<file path="config.mk">
export PLATFORM = asap7
export DESIGN_NAME = registro_pipe
export DESIGN_NICKNAME = d
export VERILOG_FILES = /design/src/rtl/registro_pipe.sv
export SDC_FILE = /design/constraint.sdc
export NUM_CORES = 1
export LEC_CHECK = 0
export ABC_AREA = 1
export BUFFER_PORTS_ARGS = -buffer_cell BUFx2_ASAP7_75t_R
export CELL_PAD_IN_SITES_DETAIL_PLACEMENT = 0
export CELL_PAD_IN_SITES_GLOBAL_PLACEMENT = 2
export CORE_AREA = 1.2 1.2 10.8 11
export CORNER = WC
export CTS_BUF_LIST = BUFx8_ASAP7_75t_R
export DETAILED_ROUTE_END_ITERATION = 12
export DIE_AREA = 0 0 12 12.2
export PLACE_DENSITY_LB_ADDON = 0.1
export SYNTH_ARGS = -nofsm -noshare
export SYNTH_HDL_FRONTEND = slang
export SYNTH_SLANG_ARGS = --single-unit
export TNS_END_PERCENT = 5
</file>
<file path="constraint.sdc">
# times in ps, capacitances in fF
create_clock -name clk -period 820 [get_ports clk]
set_input_delay 0 -clock clk [delete_from_list [all_inputs] [get_ports clk]]
set_output_delay 0 -clock clk [all_outputs]
set_load 5 [all_outputs]
</file>
<file path="src/rtl/registro_pipe.sv">
// registro_pipe: elastic register pipeline with valid/ready handshakes.
// Bubbles collapse forward; flush drops contents, reset restores RESET_VAL.
module registro_pipe #(
  parameter int N = 16,
  parameter int STAGES = 3,
  parameter logic [N-1:0] RESET_VAL = '0
) (
  input  logic                             clk,
  input  logic                             reset,
  input  logic                             flush,
  input  logic                             in_valid,
  output logic                             in_ready,
  input  logic [N-1:0]                     in_data,
  output logic                             out_valid,
  input  logic                             out_ready,
  output logic [N-1:0]                     out_data,
  output logic [$clog2(STAGES+1)-1:0]      occupancy
);

  localparam int OW = $clog2(STAGES + 1);

  logic [STAGES-1:0] v;
  logic [STAGES-1:0] adv;
  logic [STAGES-1:0] fill;
  logic [STAGES-1:0] v_nxt;
  logic [N-1:0]      d   [STAGES];
  logic [N-1:0]      din [STAGES];

  // Advance chain: a stage frees up when its successor is empty or moving.
  always_comb begin
    adv = '0;
    adv[STAGES-1] = out_ready;
    for (int k = STAGES - 2; k >= 0; k--) begin
      adv[k] = v[k] & (~v[k+1] | adv[k+1]);
    end
  end

  assign in_ready = ~reset & ~flush & (~v[0] | adv[0]);

  // Per-stage load strobes, incoming data and next valid bits.
  always_comb begin
    fill    = '0;
    fill[0] = in_valid & in_ready;
    din[0]  = in_data;
    for (int k = 1; k < STAGES; k++) begin
      fill[k] = adv[k-1];
      din[k]  = d[k-1];
    end
    v_nxt = (v & ~adv) | fill;
  end

  // Population count of the valid bits.
  always_comb begin
    occupancy = '0;
    for (int k = 0; k < STAGES; k++) begin
      occupancy = occupancy + OW'(v[k]);
    end
  end

  // State update; data registers only move when a word is loaded.
  always_ff @(posedge clk) begin
    if (reset) begin
      v <= '0;
      for (int k = 0; k < STAGES; k++) begin
        d[k] <= RESET_VAL;
      end
    end else begin
      v <= flush ? '0 : v_nxt;
      for (int k = 0; k < STAGES; k++) begin
        if (fill[k] & ~flush) begin
          d[k] <= din[k];
        end
      end
    end
  end

  assign out_valid = v[STAGES-1];
  assign out_data  = d[STAGES-1];

endmodule
</file>
### Word-level counts from Yosys, hierarchy flattened

Memory sizes are Yosys's and may differ from the RTL's.
Index checks and enable logic that the tools add are counted.
Widths: inputs -> output; s select.

* bits in registers: 3
* bits in writable memories: 48
* bits of input ports: 21
* output and inout bits: 20
* logic and storage cells: 41
* memories kept: 1

* add/subtract/negate cells: 2
* mux-type cells: 14
* bitwise logic cells: 22
* reduce and logical (&&, ||, !) cells: 1

Memory list
* d: words 3, bits a word 16, read ports 3, clocked after memory_dff 0, wr ports 3, line 26 `logic [N-1:0] d [STAGES];`

Operators with widths (count)
* $mux 16: 3
* $mux 1: 11
* $and 1x1->1: 8
* $or 1x1->1: 6
* $not 1->1: 5
* $and 3x3->3: 1
* $not 3->3: 1
* $or 3x3->3: 1
* $add 1x1->2: 1
* $add 2x1->2: 1
* $reduce_or 2->1: 1

### Longest topological paths before layout

Gate-level depths: netlist of the first run.

* depth after elaboration: 13
* mapped depth: 7
* mapped depth without buffers: 7

### Least setup slack after synthesis of the first run

OpenSTA, ideal clock, no wires.

* path type: register to register
* from: register v[2]
* to: memory d[2][6], in the netlist d[0][38]
* library setup time: 30.0 ps
* arrival time: 351.7 ps
* required time: 790.0 ps
* path slack: 438.3 ps
* stages on the path, launching flop included: 8
* period minus slack after synthesis: 381.7 ps
* cells stage by stage: DFFHQNx1 -> NOR2x2 -> NOR2x1 -> NAND2x2 -> AND2x2 -> BUFx2 -> NAND2x1 -> OAI21x1

RTL lines
* start: declaration: line 22 `logic [STAGES-1:0] v;`
* start signal: assignment: line 68 `v <= flush ? '0 : v_nxt;`
* end: declaration: line 26

==> results_dict.tcl, run 1 <==
set metrics [dict create \
    post-route-period-util_pct 66.49 \
    detail-route-antenna-nets 0 \
    clkPwrFrac_pct 31.8 \
    vias_per_cell 5.165 \
    crit_path_end_kind "register" \
    fin_cells 419 \
    skew_ps 4.139 \
    synthTopCellsByCount "OAI21x1 (65), NAND2x1 (55), DFFHQNx1 (51)" \
    drv_cap 0 \
    hold_viol 0 \
    post-cts-setup-buffer-count 0 \
    clock_sinks 51 \
    drcViolationCount 0 \
    multi_input_area_um2 17.06 \
    row_count 35 \
    portBuffers 40 \
    ys_seq_elements 51 \
    max_freq_mhz 1834 \
    htreeDepth 2 \
    initial_core_util_pct 40.26 \
    hold_path_class "in2reg" \
    yosysWarnings 1 \
    io_pins 41 \
    grt_use_m4_pct 1.756 \
    gp_congestion 0.5059 \
    ys_types 19 \
    tritoncts.num_buffers 5 \
    critPathMaxStageDelay_ps 144 \
    p_seq_share_pct 55.4 \
    setup.worst_path.start_class "register" \
    vdd_drop_max_mv 0.9551 \
    internal_power_mw 0.08212 \
    fillerInstances 516 \
    die_w_um 12 \
    rrSetupSlack_ps 275 \
    drt-total-wl_um 523 \
    wl_per_cell_um 1.248 \
    setup_viol 0 \
    postSynth.asyncResetShare_pct 0 \
    crit_required_ps 863 \
    arrival_ps 588 \
    busiest_layer "M2" \
    vias 2164 \
    regArea_um2 14.87 \
    tns_ps 0 \
    drt-m2-wl_um 269 \
    dieArea_um2 146.4 \
    worstPathCellList "NOR2x2, NOR2x1, NAND2x2, NAND2x2, NOR2x2, OAI21x1" \
    rsz0062_at_grt "false" \
    placed_cells 374 \
    drive_gt1_share_pct 30.95 \
    p_switching_mw 0.02681 \
    core-area_um2 90.32 \
    hpwl_um 379.8 \
    postSynthAreaPerCell_um2 0.1245 \
    maxSlewHeadroom_pct 18.49 \
    powerDensity_nw_per_um2 2559 \
    cp_max_fo 32 \
    root_buffer "BUFx8" \
    firstDrtPassIters 2 \
    synth_seq_area_share_pct 40.90 \
    leakagePower_nw 537.7 \
    syn_inst 292 \
    grt_pass1_vias 2140 \
    synth_area_um2 36.36 \
    grt_pass1_wl_um 946 \
    outcome "completed" \
    clk_pin_slew_ps 25 \
    worst_pin_slew_ps 260.8 \
    cts_tree "built" \
    crit_type "reg2reg" \
    track_usage_pct 4.746 \
    synth-main-ff-cell "DFFHQNx1" \
    cts_resized 0 \
    die_h_um 12.20 \
    rr_worst_depth 6 \
    wl_m4_um 31 \
    synth_top_area_cell "DFFHQNx1" \
    first_iter_violations 55 \
    dr_wl_m3_um 200 \
    hold-path-cell-count 3 \
    slowest_stage "NOR2x2" \
    syn_nets 314 \
    grt_max_degree 33 \
    diodes 0 \
    syn_to_final_growth_pct 17.64 \
    clock_path_buffers 2 \
    combinationalPowerShare_pct 12.8 \
    sw_frac_of_total_pct 24.49 \
    synth.most_common_cell "OAI21x1" \
    grt_use_m3_pct 7.831 \
    slew_viol_final 0 \
    use_m2_pct 12.04 \
    critPathLaunch "v[2]" \
    clock_latency_ps 70 \
    synth.area.top_cells "DFFHQNx1 (41%), OAI21x1 (21%), NAND2x1 (13%)" \
    grt_remaining_overflow 0 \
    nNetsFinal 370 \
    rr_startpoint "v[2]" \
    hp-start "reset" \
    fin_crit_ps 545.2 \
    synth_top_cell_area_share_pct 40.90 \
]
stage by stage:
stage          hold WS (ps)  total power, mW  setup slack, ps  instance area (um2)  util [%]
6_report              2.671           0.1095            274.8                42.78     47.36
5_1_grt               4.520           0.1128            245.1                42.78     47.36
4_1_cts               3.544           0.1107            276.1                42.78     47.36
3_5_place_dp          32.87          0.07466            283.5                39.06     43.24
3_3_place_gp          32.56          0.07462            293.7                39.06     43.24
2_1_floorplan         3.449          0.07270            438.3                36.36         -
registers in the layout, indices dropped and copies added (netlist names):
signal,count
d,48
v,3
path summary, 6_finish.rpt:
path              endpoint
hold reg to reg   d[0][44]
hold / removal        v[0]
setup / recovery  d[0][38]
setup reg to reg  d[0][38]
metal layers:
metal	part of all wire [%]	vias up
M6	0	0
M3	38	69
M4	5.9	18
M7	0	-
M5	4.0	0
M2	51	1081
M1	-	996
power groups by stage:
| stage | sequential [mW] | combinational [mW] | clock, mW |
|---|---|---|---|
| after floorplan | 0.0627 | 0.0100 | 0 |
| after global placement | 0.0627 | 0.0119 | 0 |
| after detailed placement | 0.0627 | 0.0120 | 0 |
| after CTS | 0.0606 | 0.0142 | 0.0358 |
| after global routing | 0.0606 | 0.0149 | 0.0373 |
| final | 0.0606 | 0.0140 | 0.0348 |
layout by cell type, fill, tap and decap left out:
| master | synthesis | layout |
|---|---|---|
| AND2x2 | 3 | 3 |
| DFFHQNx1 | 51 | 51 |
| OA21x2 | 1 | 1 |
| BUFx3 | 3 | 1 |
| INVx2 | 2 | 3 |
| NOR3x1 | 1 | 1 |
| AOI21x1 | 2 | 2 |
| NAND2x2 | 4 | 4 |
| OR2x2 | 10 | 10 |
| AO21x1 | 18 | 18 |
| INVx1 | 45 | 47 |
| NOR2x1 | 1 | 1 |
| BUFx8 | 0 | 5 |
| OAI21x1 | 65 | 65 |
| NOR2x2 | 4 | 4 |
| FAx1 | 1 | 1 |
| BUFx2 | 23 | 77 |
| NAND2x1 | 55 | 55 |
worst max-delay path, delay by kind of cell (launching register included):
| kind | cells | cell delay [ps] |
|---|---|---|
| AND/OR/NAND/NOR | 5 | 352 |
| flip-flops | 1 | 104 |
| AO/OA/AOI/OAI | 1 | 37 |
cell type report:
cell class | instances | area share, %
Sequential cell | 51 | 34.76
Tap cell | 70 | 4.772
Inverter | 47 | 4.874
Timing Repair Buffer | 78 | 13.33
Multi-Input combinational cell | 165 | 39.88
Clock inverter | 3 | 0.3408
Clock buffer | 5 | 2.045
cell families (layout without fill, tap and decap cells):
family / after synthesis / after routing / share of synthesized area [%]
buffers and inverters: 76 / 133 / 12.19
flip-flops: 51 / 51 / 40.90
AND/OR/NAND/NOR: 78 / 78 / 20.25
AO/OA/AOI/OAI: 86 / 86 / 26.10
adder cells (fa/ha/maj): 1 / 1 / 0.5613
what timing repair did:
action	CTS	global route
hold buffers	37	0
endpoints found under the setup margin	0	0
endpoints found under the hold margin	19	0
(Power assumes the default switching activity.)
==> inputs of run 2 (changes only) <==
--- a/config.mk
+++ b/config.mk
@@ -9,11 +9,11 @@
 export BUFFER_PORTS_ARGS = -buffer_cell BUFx2_ASAP7_75t_R
 export CELL_PAD_IN_SITES_DETAIL_PLACEMENT = 0
 export CELL_PAD_IN_SITES_GLOBAL_PLACEMENT = 2
-export CORE_AREA = 1.2 1.2 10.8 11
+export CORE_AREA = 1.2 1.2 11.1 11.3
 export CORNER = WC
 export CTS_BUF_LIST = BUFx8_ASAP7_75t_R
 export DETAILED_ROUTE_END_ITERATION = 12
-export DIE_AREA = 0 0 12 12.2
+export DIE_AREA = 0 0 12.3 12.5
 export PLACE_DENSITY_LB_ADDON = 0.1
 export SYNTH_ARGS = -nofsm -noshare
 export SYNTH_HDL_FRONTEND = slang
==> constraint.sdc (replaced) <==
# times in ps, capacitances in fF
create_clock -name clk -period 560 [get_ports clk]
set_input_delay 0 -clock clk [delete_from_list [all_inputs] [get_ports clk]]
set_output_delay 0 -clock clk [all_outputs]
set_load 5 [all_outputs]
==> run 2 against run 1 <==
Setup slack got worse by 180 ps. Die area is 5.0% higher. Fmax rose by 18%. Sequential cell count stayed put. Global-route usage grew 0.13 points. Sequential share of layout area decreased by 0.25 points. Largest cell class unchanged. Largest power group unchanged. Highest routed layer unchanged.
==> results_dict.tcl, run 2 (synthesis results as in run 1) <==
set metrics [dict create \
    cp_max_fo 27 \
    layout_common_cells "BUFx2 (79), OAI21x1 (65), NAND2x1 (55)" \
    grt_pass1_wl_um 974 \
    vias 2218 \
    powerDensity_nw_per_um2 3769 \
    post-route-period-util_pct 82.52 \
    outcome "completed" \
    grt_pass1_vias 2182 \
    die_w_um 12.30 \
    nNetsFinal 372 \
    skew_ps 3.582 \
    clock_sinks 51 \
    max_freq_mhz 2164 \
    root_buffer "BUFx8" \
    detail-route-antenna-nets 0 \
    crit_required_ps 619 \
    fin_crit_ps 462.1 \
    hold_viol 0 \
    track_usage_pct 4.879 \
    power.total_mw 0.1624 \
    vias_per_cell 5.243 \
    post-cts-setup-buffer-count 0 \
    setup_viol 0 \
    tritoncts.num_buffers 5 \
    vdd_drop_max_mv 1.338 \
    internal_power_mw 0.1208 \
    clock_path_buffers 2 \
    mostFrequentLayoutCell "BUFx2" \
    drcViolationCount 0 \
    reg_top3 "d x48, v x3" \
    critPathMaxStageDelay_ps 103 \
    combinationalPowerShare_pct 12.7 \
    hold_path_class "in2reg" \
    slowest_stage "DFFHQNx1" \
    dieArea_um2 153.8 \
    leakagePower_nw 544.1 \
    p_seq_share_pct 54.6 \
    grt_max_degree 33 \
    portBuffers 40 \
    firstDrtPassIters 2 \
    drive_gt1_share_pct 31.62 \
    gp_congestion 0.4979 \
    initial_core_util_pct 38.07 \
    worstPathCellList "NOR2x2, NAND2x1, NAND2x2, NAND2x2, INVx1, NAND2x1, OAI21x1" \
    regArea_um2 14.87 \
    first_iter_violations 36 \
    clk_pin_slew_ps 28 \
    rr_startpoint "v[2]" \
    worst_pin_slew_ps 259.9 \
    crit_path_end_kind "register" \
    drv_cap 0 \
    cp.buffers_inverters 1 \
    wl_per_cell_um 1.298 \
    p_switching_mw 0.04103 \
    critPathLaunch "v[2]" \
    sw_frac_of_total_pct 25.26 \
    fillerInstances 524 \
    top_register "d" \
    largest_reg_flops 48 \
    setup_slack_ps 97.91 \
    pre_cts_ws_ps 98.57 \
    arrival_ps 522 \
    cts_tree "built" \
    clock_latency_ps 70 \
    clkPwrFrac_pct 32.7 \
    hp-start "in_data[9]" \
    htreeDepth 2 \
    row_count 36 \
    maxSlewHeadroom_pct 18.77 \
    die_h_um 12.50 \
    hpwl_um 381.6 \
    diodes 0 \
    crit_type "reg2reg" \
    cp_top_family "simple AND/OR/NAND/NOR gates" \
    io_pins 41 \
    tns_ps 0 \
    syn_to_final_growth_pct 18.48 \
    setup.worst_path.start_class "register" \
    rsz0062_at_grt "false" \
    slew_viol_final 0 \
    drt-total-wl_um 549 \
    whs_ps 5.548 \
    multi_input_area_um2 17.06 \
    grt_remaining_overflow 0 \
    core-area_um2 95.53 \
]
-- run 2: cell count changes in the layout (fill, tap and decap cells not counted) --
| cell | previous run | this run |
|---|---|---|
| INVx4 | 0 | 1 |
| BUFx3 | 1 | 0 |
| BUFx6f | 0 | 1 |
| BUFx2 | 77 | 79 |
| INVx1 | 47 | 46 |
-- run 2: worst paths after layout --
| path | to | slack [ps] | depth (start not counted) |
|---|---|---|---|
| setup / recovery | d[0][17] | 98 | 7 |
| hold reg to reg | d[0][41] | 94 | 2 |
| setup reg to reg | d[0][17] | 98 | 7 |
| hold / removal | d[0][9] | 6 | 5 |
-- run 2: per-layer routing --
layer	up-vias	global-route usage [%]	wire length, um	share of wire (%)
M5	0	1.748	20	3.6
M7	-	0	0	0
M4	21	2.086	33	6.0
M6	0	0	0	0
M2	1137	12.02	275	50
M1	1000	-	-	-
M3	60	8.197	218	40
-- run 2: layout make-up --
cell class	count	area share, %
Timing Repair Buffer	80	13.71
Clock inverter	3	0.4399
Inverter	47	4.839
Multi-Input combinational cell	165	39.59
Clock buffer	5	2.030
Sequential cell	51	34.52
Tap cell	72	4.873
-- run 2: timing repair --
action | 4_1_cts | 5_1_grt
hold endpoints to repair | 19 | 0
hold buffers | 37 | 0
resized for setup | 0 | 0
-- run 2: power by group through the flow --
stage	registers (mW)	clock network (mW)	logic [mW]
floorplan	0.0917	0	0.0145
global placement	0.0917	0	0.0176
detailed placement	0.0918	0	0.0176
CTS	0.0886	0.0547	0.0209
global route	0.0887	0.0573	0.0220
finish	0.0887	0.0531	0.0206
-- run 2: worst min-delay path: cells and delay by family --
family                 cells  cell delay [ps]
buffers and inverters      3               76
AOI/OAI and AO/OA          2               22
-- run 2: per-stage QoR --
step | cell area [um2] | utilization (%) | std cells
floorplan | 36.36 | - | 292
global placement | 39.32 | 41.16 | 378
detailed placement | 39.32 | 41.16 | 378
CTS | 43.08 | 45.10 | 423
global route | 43.08 | 45.10 | 423
finish | 43.08 | 45.10 | 423
==> inputs of run 3 (changes only) <==
==> constraint.sdc (replaced) <==
# times in ps, capacitances in fF
create_clock -name clk -period 475 [get_ports clk]
set_input_delay 0 -clock clk [delete_from_list [all_inputs] [get_ports clk]]
set_output_delay 0 -clock clk [all_outputs]
set_load 5 [all_outputs]
==> run 3 against run 2 <==
Clock power grew 20%. Fmax rose by 15%. Largest power group unchanged. Via count fell by 0.86%. Register-to-register slack worse by 23 ps. Highest routed layer unchanged.
==> results_dict.tcl, run 3 (synthesis results as in run 1) <==
set metrics [dict create \
    core-area_um2 95.53 \
    hold_viol 0 \
    crit_path_end_kind "register" \
    power.total_mw 0.1928 \
    io_pins 41 \
    first_iter_violations 39 \
    htreeDepth 2 \
    die_w_um 12.30 \
    outcome "completed" \
    maxSlewHeadroom_pct 21.30 \
    initial_core_util_pct 38.07 \
    diodes 0 \
    grt_max_degree 33 \
    slew_viol_final 0 \
    layout_common_cells "BUFx2 (81), OAI21x1 (65), NAND2x1 (55)" \
    hold_path_class "in2reg" \
    mostFrequentLayoutCell "BUFx2" \
    multi_input_area_um2 17.06 \
    syn_to_final_growth_pct 19.32 \
    rsz0062_at_grt "false" \
    tritoncts.num_buffers 5 \
    max_freq_mhz 2499 \
    whs_endpoint "d[0][9]" \
    rr_worst_depth 7 \
    grt_pass1_vias 2176 \
    clock_sinks 51 \
    rr_startpoint "v[2]" \
    r2r_end "d[0][7]" \
    fin_crit_ps 400.1 \
    firstDrtPassIters 2 \
    vias_per_cell 5.162 \
    detail-route-antenna-nets 0 \
    drt-total-wl_um 544 \
    drive_gt1_share_pct 32.49 \
    post-cts-setup-buffer-count 0 \
    clk_pin_slew_ps 28 \
    powerDensity_nw_per_um2 4444 \
    top_register "d" \
    worst_pin_slew_ps 251.8 \
    fillerInstances 547 \
    gp_congestion 0.5043 \
    grt_remaining_overflow 0 \
    leakagePower_nw 549.7 \
    rrSetupSlack_ps 75 \
    nNetsFinal 375 \
    die_h_um 12.50 \
    portBuffers 40 \
    hp-start "in_data[9]" \
    cts_tree "built" \
    vdd_drop_max_mv 1.826 \
    grt_pass1_wl_um 957 \
    clock_latency_ps 70 \
    clock_path_buffers 2 \
    drcViolationCount 0 \
    drv_cap 0 \
    dieArea_um2 153.8 \
    reg_top3 "d x48, v x3" \
    vias 2199 \
    arrival_ps 447 \
    post-route-period-util_pct 84.23 \
    crit_required_ps 522 \
    tns_ps 0 \
    cp_max_fo 16 \
    setup.worst_path.start_class "register" \
    row_count 36 \
    largest_reg_flops 48 \
    regArea_um2 14.87 \
    hold-path-cell-count 5 \
    hpwl_um 387.2 \
    wl_per_cell_um 1.277 \
    root_buffer "BUFx8" \
    track_usage_pct 4.740 \
    setup_viol 0 \
    crit_type "reg2reg" \
    skew_ps 3.811 \
]
==> run 3: changes by cell type in the layout (fill, tap and decap cells not counted) <==
cell,before,now
BUFx2,79,81
INVx4,1,2
BUFx5,0,1
INVx1,46,45
==> run 3: worst max path at each step <==
stage,cells past startpoint,endpoint,slack (ps),start
3_5_place_dp,7,d[0][7],78,v[2]
2_1_floorplan,7,d[0][38],93,v[2]
3_3_place_gp,7,d[0][14],84,v[2]
5_1_grt,7,d[0][5],57,v[2]
6_report,7,d[0][7],75,v[2]
4_1_cts,7,d[0][7],75,v[2]
==> run 3: where the power goes <==
group / total (mW) / internal, mW / switching, mW
logic: 0.0246 / 0.00945 / 0.0147
clock network: 0.0638 / 0.0303 / 0.0335
registers: 0.104 / 0.104 / 0.000803
==> run 3: worst max-delay path, stage by stage, from the launching register on <==
cell and delay, ps:
DFFHQNx1 105, NOR2x2 36, NAND2x1 38, NAND2x2 27, NAND2x2 24, BUFx2 89, OAI21x1 32, OAI21x1 21
==> run 3: layout make-up <==
cell class | count | area share (%)
inverter | 47 | 4.805
sequential | 51 | 34.27
timing repair buffer | 83 | 14.21
clock buffer | 5 | 2.016
multi-input combinational | 165 | 39.31
tap | 72 | 4.839
clock inverter | 3 | 0.5376
==> run 3: per-stage QoR <==
step | hold slack [ps] | instance area, um2 | utilization [%] | instances | setup WS, ps
floorplan | 3.449 | 36.36 | - | 292 | 93.28
global placement | 32.31 | 39.58 | 41.44 | 381 | 83.65
detailed placement | 32.80 | 39.58 | 41.44 | 381 | 77.76
CTS | 5.188 | 43.39 | 45.42 | 426 | 75.19
global route | 5.127 | 43.39 | 45.42 | 426 | 56.83
finish | 5.979 | 43.39 | 45.42 | 426 | 74.91
==> run 3: timing repair <==
action	in CTS	in global routing
hold buffers	37	0
resized for setup	0	0
endpoints found under the hold margin	19	0
==> run 3: per-layer routing <==
layer	global-route usage (%)	vias to the layer above	wire length (um)
M1	-	1006	-
M2	12.10	1111	276
M3	7.772	61	213
M4	1.825	21	34
M5	1.666	0	19
M6	0	0	0
M7	0	-	0
